==> config.mk <==
export PLATFORM = ihp-sg13g2
export DESIGN_NAME = iir_sequencer_flat
export DESIGN_NICKNAME = d
export VERILOG_FILES = /design/src/rtl/iir_sequencer_pkg.sv /design/src/rtl/iir_sequencer_if.sv /design/src/rtl/iir_sequencer_state_regs.sv /design/src/rtl/iir_sequencer.sv /design/src/flat_wrapper.sv
export SDC_FILE = /design/constraint.sdc
export NUM_CORES = 1
export LEC_CHECK = 0
export ABC_AREA = 0
export BUFFER_PORTS_ARGS = -buffer_cell sg13g2_buf_2
export CAP_MARGIN = 20
export CORE_UTILIZATION = 53
export DETAILED_ROUTE_END_ITERATION = 8
export GPL_ROUTABILITY_DRIVEN = 0
export GPL_TIMING_DRIVEN = 0
export PLACE_DENSITY = 0.82
export SETUP_SLACK_MARGIN = 0.02
export SLEW_MARGIN = 20
export SYNTH_ARGS = -nofsm -noshare
export SYNTH_HDL_FRONTEND = slang
export SYNTH_SLANG_ARGS = --single-unit
==> constraint.sdc <==
create_clock -name clk -period 1.3 [get_ports clk]
set_input_delay 0.325 -clock clk [delete_from_list [all_inputs] [get_ports clk]]
set_output_delay 0.325 -clock clk [all_outputs]
set_load 0.05 [all_outputs]
==> src/rtl/iir_sequencer_pkg.sv <==
// Shared encodings for the IIR sequencer and its operand mux: word sizes,
// select codes, FSM states and state-register indices.
package iir_sequencer_pkg;

    localparam int N_DEF = 25;
    localparam int F_DEF = 15;

    typedef enum logic [2:0] {
        CS_CERO = 3'b000, CS_A1, CS_A2, CS_B0, CS_B1, CS_B2
    } cs_e;

    typedef enum logic [1:0] {
        CC_CERO = 2'b00, CC_FK1, CC_FK2, CC_FK
    } cc_e;

    typedef enum logic [2:0] {
        CZ_CERO = 3'b000, CZ_UK, CZ_YK, CZ_ACUM1, CZ_ACUM2, CZ_ACUM3
    } cz_e;

    typedef enum logic [2:0] {
        ST_IDLE, ST_S1, ST_S2, ST_S3, ST_S4, ST_S5, ST_UPD
    } state_e;

    typedef struct packed {
        cs_e s;
        cc_e c;
        cz_e z;
    } sel_t;

    localparam int NREGS   = 8;
    localparam int R_UK    = 0;
    localparam int R_FK    = 1;
    localparam int R_FK1   = 2;
    localparam int R_FK2   = 3;
    localparam int R_YK    = 4;
    localparam int R_ACUM1 = 5;
    localparam int R_ACUM2 = 6;
    localparam int R_ACUM3 = 7;

    // Operand selection for each MAC step; non-MAC states select zero.
    function automatic sel_t sel_of(input state_e st);
        sel_t r;
        r = '{s: CS_CERO, c: CC_CERO, z: CZ_CERO};
        case (st)
            ST_S1:   r = '{s: CS_A1, c: CC_FK1, z: CZ_UK};
            ST_S2:   r = '{s: CS_A2, c: CC_FK2, z: CZ_ACUM1};
            ST_S3:   r = '{s: CS_B0, c: CC_FK,  z: CZ_CERO};
            ST_S4:   r = '{s: CS_B1, c: CC_FK1, z: CZ_ACUM3};
            ST_S5:   r = '{s: CS_B2, c: CC_FK2, z: CZ_ACUM1};
            default: r = '{s: CS_CERO, c: CC_CERO, z: CZ_CERO};
        endcase
        return r;
    endfunction

endpackage

==> src/rtl/iir_sequencer_if.sv <==
// Sample handshake, MAC select lines and registered operands between the
// sequencer (slave) and the surrounding datapath/ADC/DAC side (master).
interface iir_sequencer_if #(parameter int N = 25);
    logic         sample_tick;
    logic [N-1:0] uk_in;
    logic [N-1:0] mac_result;
    logic [2:0]   controlS;
    logic [1:0]   controlC;
    logic [2:0]   controlZ;
    logic [N-1:0] Uk, fk, fk1, fk2, yk, acum1, acum2, acum3;
    logic         busy;
    logic         y_valid;
    logic         overrun;

    modport master (
        output sample_tick, uk_in, mac_result,
        input  controlS, controlC, controlZ,
        input  Uk, fk, fk1, fk2, yk, acum1, acum2, acum3,
        input  busy, y_valid, overrun
    );

    modport slave (
        input  sample_tick, uk_in, mac_result,
        output controlS, controlC, controlZ,
        output Uk, fk, fk1, fk2, yk, acum1, acum2, acum3,
        output busy, y_valid, overrun
    );
endinterface

==> src/rtl/iir_sequencer_state_regs.sv <==
// The eight operand registers fed back to the MAC mux. A write mask picks the
// destinations of wr_data; shift advances the delay line (fk -> fk1 -> fk2).
module iir_state_regs
    import iir_sequencer_pkg::*;
#(
    parameter int N = N_DEF
) (
    input  logic                       clk,
    input  logic                       reset,
    input  logic [NREGS-1:0]           wr_en,
    input  logic [N-1:0]               wr_data,
    input  logic                       shift,
    output logic [NREGS-1:0][N-1:0]    q
);

    always_ff @(posedge clk) begin
        if (reset) begin
            q <= '0;
        end else begin
            for (int i = 0; i < NREGS; i++) begin
                if (wr_en[i]) q[i] <= wr_data;
            end
            if (shift) begin
                q[R_FK2] <= q[R_FK1];
                q[R_FK1] <= q[R_FK];
            end
        end
    end

endmodule

==> src/rtl/iir_sequencer.sv <==
// Second-order IIR control: walks one sample through five MAC steps, drives
// the operand selects and captures each MAC result into the state registers.
module iir_sequencer
    import iir_sequencer_pkg::*;
#(
    parameter int N = N_DEF,
    parameter int F = F_DEF
) (
    input  logic              clk,
    input  logic              reset,
    iir_sequencer_if.slave    io
);

    if (F <= 0 || F >= N) begin : g_bad_f
        $error("iir_sequencer: F must lie in 1..N-1");
    end

    state_e                    state, state_nxt;
    sel_t                      sel_q;
    logic                      ovr_q;
    logic [NREGS-1:0]          wr_en;
    logic [N-1:0]              wr_data;
    logic                      shift;
    logic [NREGS-1:0][N-1:0]   q;

    always_ff @(posedge clk) begin
        if (reset) state <= ST_IDLE;
        else       state <= state_nxt;
    end

    always_comb begin
        state_nxt = state;
        wr_en     = '0;
        wr_data   = io.mac_result;
        shift     = 1'b0;
        case (state)
            ST_IDLE: if (io.sample_tick) begin
                state_nxt   = ST_S1;
                wr_en[R_UK] = 1'b1;
                wr_data     = io.uk_in;
            end
            ST_S1: begin
                state_nxt      = ST_S2;
                wr_en[R_ACUM1] = 1'b1;
            end
            // The new delay-line head equals the second partial sum.
            ST_S2: begin
                state_nxt      = ST_S3;
                wr_en[R_ACUM2] = 1'b1;
                wr_en[R_FK]    = 1'b1;
            end
            ST_S3: begin
                state_nxt      = ST_S4;
                wr_en[R_ACUM3] = 1'b1;
            end
            ST_S4: begin
                state_nxt      = ST_S5;
                wr_en[R_ACUM1] = 1'b1;
            end
            ST_S5: begin
                state_nxt   = ST_UPD;
                wr_en[R_YK] = 1'b1;
            end
            ST_UPD: begin
                state_nxt = ST_IDLE;
                shift     = 1'b1;
            end
            default: state_nxt = ST_IDLE;
        endcase
    end

    // Selects come from the next state so they are glitch-free for a whole step.
    always_ff @(posedge clk) begin
        if (reset) sel_q <= '0;
        else       sel_q <= sel_of(state_nxt);
    end

    always_ff @(posedge clk) begin
        if (reset)                                   ovr_q <= 1'b0;
        else if (io.sample_tick && state != ST_IDLE) ovr_q <= 1'b1;
    end

    iir_state_regs #(.N(N)) u_regs (
        .clk     (clk),
        .reset   (reset),
        .wr_en   (wr_en),
        .wr_data (wr_data),
        .shift   (shift),
        .q       (q)
    );

    assign io.controlS = sel_q.s;
    assign io.controlC = sel_q.c;
    assign io.controlZ = sel_q.z;
    assign io.Uk       = q[R_UK];
    assign io.fk       = q[R_FK];
    assign io.fk1      = q[R_FK1];
    assign io.fk2      = q[R_FK2];
    assign io.yk       = q[R_YK];
    assign io.acum1    = q[R_ACUM1];
    assign io.acum2    = q[R_ACUM2];
    assign io.acum3    = q[R_ACUM3];
    assign io.busy     = (state != ST_IDLE);
    assign io.y_valid  = (state == ST_UPD);
    assign io.overrun  = ovr_q;

endmodule

==> src/flat_wrapper.sv <==
// flat-port wrapper written by rule: the top's interface ports become plain ports
module iir_sequencer_flat import iir_sequencer_pkg::*;
#(
    parameter int N = N_DEF,
    parameter int F = F_DEF
)
  (clk, reset, io_sample_tick, io_uk_in, io_mac_result, io_controlS, io_controlC, io_controlZ, io_Uk, io_fk, io_fk1, io_fk2, io_yk, io_acum1, io_acum2, io_acum3, io_busy, io_y_valid, io_overrun);
  iir_sequencer_if #(.N(N)) io_i ();
  input  logic clk;
  input  logic reset;
  input wire logic [$bits(io_i.sample_tick)-1:0] io_sample_tick;
  input wire logic [$bits(io_i.uk_in)-1:0] io_uk_in;
  input wire logic [$bits(io_i.mac_result)-1:0] io_mac_result;
  output wire logic [$bits(io_i.controlS)-1:0] io_controlS;
  output wire logic [$bits(io_i.controlC)-1:0] io_controlC;
  output wire logic [$bits(io_i.controlZ)-1:0] io_controlZ;
  output wire logic [$bits(io_i.Uk)-1:0] io_Uk;
  output wire logic [$bits(io_i.fk)-1:0] io_fk;
  output wire logic [$bits(io_i.fk1)-1:0] io_fk1;
  output wire logic [$bits(io_i.fk2)-1:0] io_fk2;
  output wire logic [$bits(io_i.yk)-1:0] io_yk;
  output wire logic [$bits(io_i.acum1)-1:0] io_acum1;
  output wire logic [$bits(io_i.acum2)-1:0] io_acum2;
  output wire logic [$bits(io_i.acum3)-1:0] io_acum3;
  output wire logic [$bits(io_i.busy)-1:0] io_busy;
  output wire logic [$bits(io_i.y_valid)-1:0] io_y_valid;
  output wire logic [$bits(io_i.overrun)-1:0] io_overrun;
  assign io_i.sample_tick = io_sample_tick;
  assign io_i.uk_in = io_uk_in;
  assign io_i.mac_result = io_mac_result;
  assign io_controlS = io_i.controlS;
  assign io_controlC = io_i.controlC;
  assign io_controlZ = io_i.controlZ;
  assign io_Uk = io_i.Uk;
  assign io_fk = io_i.fk;
  assign io_fk1 = io_i.fk1;
  assign io_fk2 = io_i.fk2;
  assign io_yk = io_i.yk;
  assign io_acum1 = io_i.acum1;
  assign io_acum2 = io_i.acum2;
  assign io_acum3 = io_i.acum3;
  assign io_busy = io_i.busy;
  assign io_y_valid = io_i.y_valid;
  assign io_overrun = io_i.overrun;
  iir_sequencer #(.N(N), .F(F)) u_core (.clk(clk), .reset(reset), .io(io_i));
endmodule
==> impl_metrics.ini, run 1 <==
[logic_synthesis]
yosys.area.top_type_share_pct = 57.2
synth_cells = 734
syn_avg_cell_area_um2 = 21.8
synth_cell_types = 23
synth_area_leaders = dfrbpq_1 (57%), mux2_1 (17%), nor2b_1 (11%)
synth_area_um2 = 16000
synthFlopType = dfrbpq_1
ys_top_cells_by_count = nor2b_1 (200), dfrbpq_1 (187), mux2_1 (151), buf_1 (47), a21oi_1 (31)
yosys.area.top_type = dfrbpq_1
synth.most_common_cell = nor2b_1
ys_ff_latch = 187
ys_seq_area_share_pct = 57.2
ys_warn_count = 1

[clock_network]
cts_tree = done
cts_buffers = 49
cts.sinks = 187
cts_root_buf = buf_8
htreeDepth = 5
ctsLongestPathBuffers = 3
worstSkewPairLatency_ns = 0.38
path_clk_slew_ns = 0.03

[global_routing]
grt_usage_pct = 10.9
metal3_usage_pct = 17.0
grt.busiest_layer = Metal2
use_metal4_pct = 0.392
antenna_found_initial = 0
use_metal2_pct = 27.2
grt_pass1_wl_um = 53500
grt_max_degree = 17
grt_overflow = 0
grt_pass1_vias = 7033

[worst_setup_path]
critPathMostFrequentCell = buf_8
criticalPathCategory = reg -> out
crit_fanout = 4
startpoint = u_core.state[2]$_SDFF_PP0_
cpMaxStageDelayCell = or3_2
worstPathCellList = buf_8 -> buf_1 -> or3_2 -> buf_8
start_kind = flip-flop
critical-path-max-stage-delay_ns = 0.23
cp.required_ns = 0.98
crit_arrival_ns = 1.09
crit_family = buffers and inverters
rr_startpoint = u_core.state[2]$_SDFF_PP0_
critPathBufInv = 3
end_kind = output pin

[drt]
totalWireLength_um = 35800
first_pass_iters = 4
viasPerCell = 4.98
drcViolationCount = 0
vias = 6460
drt-initial-drc-count = 271
wire_per_inst_um = 27.6
ant_nets = 0

[floorplanning]
core_area_um2 = 29500
die_h_um = 209
taps = 0
initial_utilization_pct = 54.3
boundaryPins = 264
dieArea_um2 = 43600
fp.dieW_um = 209
rows = 45

[sta]
drv_fanout = 1
slew_headroom_pct = 90.5
period_share_pct = 109
finalSetupViolCount = 17
hold_viol = 0
fmax_ghz = 0.707
timing.final.ws_setup_ns = -0.115
skew_ns = 0.0116
drv_slew = 0
worst_slew_pin_slew_ns = 0.238
fin_crit_ns = 1.41
rsz0062_at_grt = yes

[placement]
hpwl_um = 28700
port_buffers = 262
place_area_um2 = 20100
place_inst = 1234

[layout]
nets = 1348
antenna_cells = 0
drive_gt1_share_pct = 30.0
final_cell_area_um2 = 22000
finalNonFillerCells = 1298
areaGrowthSynthToFinish_pct = 37.5

[power_and_ir_drop]
p_total_uw = 15200
ir_worst_vdd_uv = 8020
p_leak_uw = 0.647
p_per_area_nw_per_um2 = 689

[status]
violations = max-fanout violations, negative setup slack
status = finished with violations

[run]
cap_violations = 0

[worst_hold_path]
worst_hold_path_type = in -> reg
hold_start = io_mac_result[24]
==> path summary, 6_finish.rpt <==
path | slack, ns | endpoint | cells past startpoint
worst max-delay path | -0.11 | io_busy | 4
worst min register to register | 0.29 | u_core.io.overrun$_SDFFE_PP0P_ | 2
worst min-delay path | 0.17 | u_core.u_regs.q[174]$_SDFFE_PP0P_ | 3
worst max register to register | -0.05 | u_core.u_regs.q[189]$_SDFFE_PP0P_ | 9
==> through the flow <==
stage | setup TNS, ns | hold WS [ns] | setup WS, ns | util, %
after floorplan | 0 | 0.368 | 0.209 | -
after detailed placement | -30.65 | 0.289 | -0.404 | 68.3
after global placement | 0 | 0.275 | 0.151 | 67.0
after CTS | -5.01 | 0.135 | -0.244 | 74.3
after global routing | -2.74 | 0.131 | -0.191 | 74.7
final | -0.626 | 0.166 | -0.115 | 74.7
==> cells by family after synthesis <==
group / share of synthesized area (%)
flip-flops: 57.2
AND/OR/NAND/NOR: 14.2
multiplexers: 17.1
buffers and inverters: 8.07
AO/OA/AOI/OAI: 3.23
other: 0.0453
XOR/XNOR: 0.181
==> cells in the final DEF (no fill, tap or decap), types with 4 or more instances in the layout <==
cell type / netlist / layout
dfrbpq_1: 187 / 184
nor3_1: 4 / 4
o21ai_1: 26 / 26
inv_1: 4 / 7
a21oi_1: 31 / 31
nor2b_1: 200 / 191
tiehi: 1 / 187
buf_16: 9 / 26
mux2_1: 151 / 151
buf_8: 18 / 59
nor2b_2: 0 / 9
buf_2: 9 / 276
buf_1: 47 / 86
nor2_1: 4 / 4
nand3_1: 25 / 25
buf_4: 1 / 10
==> flip-flops by register name, indices dropped and copies added, names as in the netlist <==
signal              count
u_core.state            3
u_core.io.controlC      2
u_core.io.overrun       1
u_core.io.controlZ      3
u_core.u_regs.q       175
u_core.io.controlS      3
==> repair_timing <==
item                                    CTS  global route
setup buffers                             7             5
hold buffers                              0             0
pin swaps                                 4             4
endpoints found under the setup margin  122           118
resized for setup                        42            33
==> worst register-to-register path: stages (launching register included) <==
cell and delay (ns):
dfrbpq_2 0.19, buf_8 0.08, buf_1 0.11, nand3b_1 0.16, buf_8 0.11, buf_4 0.12, buf_8 0.10, buf_4 0.11
mux2_1 0.15, nor2b_1 0.10
==> routing by layer <==
layer / part of all wire [%] / routed length, µm
Metal5: 0.039 / 14
Metal4: 1.9 / 668
Metal3: 43 / 15600
Metal2: 55 / 19600
==> where the power goes <==
| part | internal (µW) | switching, µW |
|---|---|---|
| combinational | 646 | 926 |
| sequential | 8070 | 81.8 |
| clock | 3660 | 1790 |
==> layout make-up <==
class / instances / area (µm²)
Clock inverter: 5 / 27.2
Multi-Input combinational cell: 458 / 5590
Tie cell: 187 / 1360
Timing Repair Buffer: 324 / 3070
Fill cell: 1246 / 7460
Clock buffer: 49 / 1500
Buffer: 84 / 1270
Sequential cell: 187 / 9170
Inverter: 4 / 36.3
Note: power is estimated with default switching activity, not from simulation.
==> run 2: changes to the inputs <==
Settings changed: MAX_ROUTING_LAYER from default to Metal4, TNS_END_PERCENT from default to 30.
==> run 2 against run 1 <==
Compared with the run above: the flow still finishes with violations (max-fanout violations, negative setup slack); setup slack improved by 0.0014 ns; global-route usage rose by 4.2 points; highest routed layer is now Metal4; sequential share of layout area rose by 0.24 points; die area did not move; critical path type unchanged; hold slack got worse by 0.0053 ns; register-to-register slack barely moved; via count rose by 0.63%; cell area fell by 0.51%; largest power group unchanged; flip-flop and latch count did not move; non-clock buffer count fell by 2.
==> impl_metrics.ini, run 2 (synthesis gave the netlist of run 1 again) <==
[status]
status = finished with violations
violations = max-fanout violations, negative setup slack

[layout]
drive_gt1_share_pct = 29.7
regArea_um2 = 9170
nets = 1346
areaGrowthSynthToFinish_pct = 36.8
layout_common_cells = buf_2 (280), nor2b_1 (199), tiehi (187)
regMostFlops = u_core.u_regs.q
multi_input_area_um2 = 5560
largest_reg_flops = 175
final_common_cell = buf_2
post-route-util_pct = 74.3
fillers = 1245
antenna_cells = 0

[global_routing]
grt_overflow = 0
use_metal2_pct = 27.3
grt.busiest_layer = Metal2
grt_max_degree = 17
metal3_usage_pct = 17.0
grt_usage_pct = 15.1
grt_pass1_vias = 7067
use_metal4_pct = 0.392
antenna_found_initial = 0
grt_pass1_wl_um = 53500

[worst_setup_path]
crit_fanout = 4
cpMaxStageDelayCell = or3_2
start_kind = flip-flop
worstPathCellList = buf_8 -> buf_1 -> or3_2 -> buf_4
rr_startpoint = u_core.state[1]$_SDFF_PP0_
critical-path-max-stage-delay_ns = 0.22
regToRegSetupSlack_ns = -0.06
cp.required_ns = 0.98
reg2reg_depth = 8
end_kind = output pin
criticalPathCategory = reg -> out
crit_arrival_ns = 1.09
r2r_end = u_core.u_regs.q[83]$_SDFFE_PP0P_

[worst_hold_path]
min_to = u_core.u_regs.q[174]$_SDFFE_PP0P_
worst_hold_path_type = in -> reg
hold_depth = 3
hold_start = io_mac_result[24]

[drt]
viasPerCell = 5.02
vias = 6501
ant_nets = 0
drcViolationCount = 0
totalWireLength_um = 35700
wire_per_inst_um = 27.5
first_pass_iters = 4
drt-initial-drc-count = 229

[sta]
hold_viol = 0
drv_slew = 0
skew_ns = 0.0235
setup_tns_ns = -1.56
finalSetupViolCount = 63
rsz0062_at_grt = yes
slew_headroom_pct = 91.2
worst_slew_pin_slew_ns = 0.220
drv_fanout = 1
fmax_ghz = 0.708
period_share_pct = 109
timing.final.ws_setup_ns = -0.113
fin_crit_ns = 1.41

[run]
cap_violations = 0

[placement]
hpwl_um = 28700
port_buffers = 262
post-place-ws_ns = -0.404

[clock_network]
cts_tree = done
ctsLongestPathBuffers = 3
cts.sinks = 187
path_clk_slew_ns = 0.03
cts_buffers = 49
htreeDepth = 5
worstSkewPairLatency_ns = 0.39
cts_root_buf = buf_8

[floorplanning]
boundaryPins = 264
fp.dieW_um = 209
die_h_um = 209
core_area_um2 = 29500
taps = 0
initial_utilization_pct = 54.3
dieArea_um2 = 43600
rows = 45

[power_and_ir_drop]
ir_worst_vdd_uv = 8890
p_total_uw = 15200
p_leak_uw = 0.653
p_per_area_nw_per_um2 = 692
## run 2: changes by cell type in the layout (fill, tap and decap cells not counted)
cell / before / now
a21oi_1: 31 / 30
a21oi_2: 0 / 1
buf_1: 86 / 83
buf_2: 276 / 280
buf_4: 10 / 14
buf_8: 59 / 52
dfrbpq_1: 184 / 181
dfrbpq_2: 3 / 6
inv_1: 7 / 8
inv_2: 1 / 0
nor2b_1: 191 / 199
nor2b_2: 9 / 1
## run 2: critical path: cells and delay by family (launching register included)
kind          cells  cell delay (ns)
simple gates      1             0.22
buf+inv           3             0.30
flops             1             0.19
## run 2: worst max path at each step
stage | from | endpoint | slack [ns] | cells after the start
2_1_floorplan | u_core.state[1]$_SDFF_PP0_ | io_y_valid | 0.21 | 5
3_3_place_gp | u_core.state[1]$_SDFF_PP0_ | io_y_valid | 0.15 | 6
3_5_place_dp | reset | u_core.u_regs.q[177]$_SDFFE_PP0P_ | -0.40 | 8
4_1_cts | u_core.state[1]$_SDFF_PP0_ | io_y_valid | -0.24 | 8
5_1_grt | u_core.state[2]$_SDFF_PP0_ | io_busy | -0.22 | 4
6_report | u_core.state[2]$_SDFF_PP0_ | io_busy | -0.11 | 4
## run 2: layout make-up
| cell class | instances | share of cell area (%) |
|---|---|---|
| Clock inverter | 5 | 0.124 |
| Clock buffer | 49 | 6.87 |
| Timing Repair Buffer | 322 | 13.6 |
| Sequential cell | 187 | 41.9 |
| Tie cell | 187 | 6.20 |
| Inverter | 4 | 0.157 |
| Buffer | 84 | 5.80 |
| Multi-Input combinational cell | 458 | 25.4 |
## run 2: through the flow
stage	hold slack (ns)	cells	cell area [µm²]
floorplan	0.368	920	17400
global placement	0.275	1182	19700
detailed placement	0.289	1234	20100
CTS	0.135	1294	21900
global route	0.0950	1296	21900
finish	0.161	1296	21900
## run 2: repair_timing
| item | in CTS | in global routing |
|---|---|---|
| hold buffers | 0 | 0 |
| setup buffers | 6 | 4 |
| gates resized for setup | 40 | 21 |
| setup endpoints to repair | 122 | 118 |
| hold endpoints to repair | 0 | 0 |
| pin swaps | 3 | 3 |
## run 2: where the power goes
group	total [µW]	internal [µW]	switching, µW
sequential	8150	8070	83.3
combinational	1560	640	924
clock	5450	3660	1780
total	15200	12400	2790
## run 2: metal layers
metal	vias up	wire length, µm	share of wire (%)
Metal5	-	0	0
Metal4	0	526	1.5
Metal3	64	15600	44
Metal2	2926	19500	55
Metal1	3511	-	-
==> run 3: changes to the inputs <==
Settings changed: PLACE_DENSITY 0.82 to 0.9.
==> run 3 against run 2 <==
Compared with the run above: largest power group unchanged; the flow still finishes with violations (max-fanout violations, negative setup slack); utilization is 0.47 points higher; non-clock buffer count increased by 2; clock-buffer cell count unchanged; critical path type unchanged.
==> impl_metrics.ini, run 3 (synthesis gave the netlist of run 1 again) <==
[sta]
rsz0062_at_grt = yes
finalSetupViolCount = 2
drv_slew = 0
slew_headroom_pct = 90.9
skew_ns = 0.00469
drv_fanout = 1
hold_viol = 0
period_share_pct = 107
fin_crit_ns = 1.39
timing.final.ws_setup_ns = -0.0851
setup_tns_ns = -0.156
fmax_ghz = 0.722
worst_slew_pin_slew_ns = 0.229

[power_and_ir_drop]
p_leak_uw = 0.665
p_per_area_nw_per_um2 = 689
ir_worst_vdd_uv = 15200
p_total_uw = 15200

[worst_setup_path]
crit_fanout = 3
start_kind = flip-flop
end_kind = output pin
crit_arrival_ns = 1.06
worstPathCellList = buf_8 -> buf_2 -> or3_2 -> buf_4
critical-path-max-stage-delay_ns = 0.21
cp.required_ns = 0.98
cpMaxStageDelayCell = or3_2
criticalPathCategory = reg -> out
critPathBufInv = 3
crit_family = buffers and inverters

[global_routing]
antenna_found_initial = 0
use_metal2_pct = 30.2
grt_pass1_wl_um = 55800
grt_pass1_vias = 7167
grt.busiest_layer = Metal2
use_metal4_pct = 0.302
grt_usage_pct = 15.7
grt_overflow = 0
metal3_usage_pct = 16.4
grt_max_degree = 17

[layout]
drive_gt1_share_pct = 29.7
antenna_cells = 0
nets = 1348
largest_reg_flops = 175
areaGrowthSynthToFinish_pct = 37.6
final_cell_area_um2 = 22000
final_common_cell = buf_2
regMostFlops = u_core.u_regs.q
post-route-util_pct = 74.8
layout_common_cells = buf_2 (276), nor2b_1 (195), tiehi (187)

[floorplanning]
taps = 0
boundaryPins = 264
core_area_um2 = 29500
fp.dieW_um = 209
die_h_um = 209
rows = 45
initial_utilization_pct = 54.3
dieArea_um2 = 43600

[drt]
ant_nets = 0
vias = 6679
first_pass_iters = 5
totalWireLength_um = 37600
wire_per_inst_um = 29.0
viasPerCell = 5.15
drt-initial-drc-count = 293
drcViolationCount = 0

[clock_network]
cts_buffers = 49
cts_hold_buf = 0
htreeDepth = 5
worstSkewPairLatency_ns = 0.37
path_clk_slew_ns = 0.03
cts_tree = done
cts_root_buf = buf_8
ctsLongestPathBuffers = 3
cts.sinks = 187

[status]
violations = max-fanout violations, negative setup slack
status = finished with violations

[placement]
hpwl_um = 29700
post-place-ws_ns = -0.322
port_buffers = 262
place_area_um2 = 20100

[run]
cap_violations = 0

[worst_hold_path]
worst_hold_path_type = in -> reg
## run 3: cell types whose count changed in the layout (fill, tap and decap cells not counted), moves of 2 or more
cell / previous run / this run
dfrbpq_1: 181 / 184
buf_8: 52 / 56
nor2b_2: 1 / 5
buf_4: 14 / 12
buf_1: 83 / 85
nor2b_1: 199 / 195
dfrbpq_2: 6 / 3
buf_2: 280 / 276
buf_16: 26 / 28
## run 3: worst register-to-register path, stage by stage (launching register included)
cell and delay [ns]:
dfrbpq_2 0.19, buf_8 0.08, nand3b_1 0.12, buf_8 0.11
buf_4 0.13, buf_16 0.10, buf_4 0.11, mux2_1 0.16
nor2b_2 0.11
## run 3: path summary, 6_finish.rpt
kind                            cells after the start  slack [ns]                                 to                            from
worst max-delay path                                4       -0.09                            io_busy      u_core.state[2]$_SDFF_PP0_
worst min-delay path                                3        0.17  u_core.u_regs.q[160]$_SDFFE_PP0P_               io_mac_result[10]
worst max register to register                      8        0.06   u_core.u_regs.q[81]$_SDFFE_PP0P_      u_core.state[2]$_SDFF_PP0_
worst min register to register                      2        0.30     u_core.io.overrun$_SDFFE_PP0P_  u_core.io.overrun$_SDFFE_PP0P_
## run 3: repair_timing
item	in CTS	in global routing
resized for setup	39	33
pin swaps	2	6
setup endpoints to repair	107	117
setup buffers	6	6
## run 3: routing by layer
layer   share of wire [%]  wire, µm
Metal5                  0         0
Metal3                 40     15200
Metal2                 57     21400
Metal4                2.8      1040
## run 3: where the power goes
group | switching [µW] | internal (µW) | total, µW
Sequential | 84.6 | 8070 | 8150
Combinational | 943 | 655 | 1600
Clock | 1780 | 3660 | 5440
## run 3: final cells by class
cell class | count | area [µm²]
multi-input cells | 458 | 5570
inverters | 4 | 34.5
plain buffers | 84 | 1270
tie cells | 187 | 1360
repair buffers | 324 | 3110
clock buffers | 49 | 1500
fillers | 1162 | 7430
flip-flops and latches | 187 | 9170
clock inverters | 5 | 27.2
## run 3: stage by stage
step | hold WS, ns | std cells
final | 0.172 | 1298
after global routing | 0.165 | 1298
after CTS | 0.149 | 1294
after detailed placement | 0.294 | 1234
after global placement | 0.273 | 1182
after floorplan | 0.368 | 920
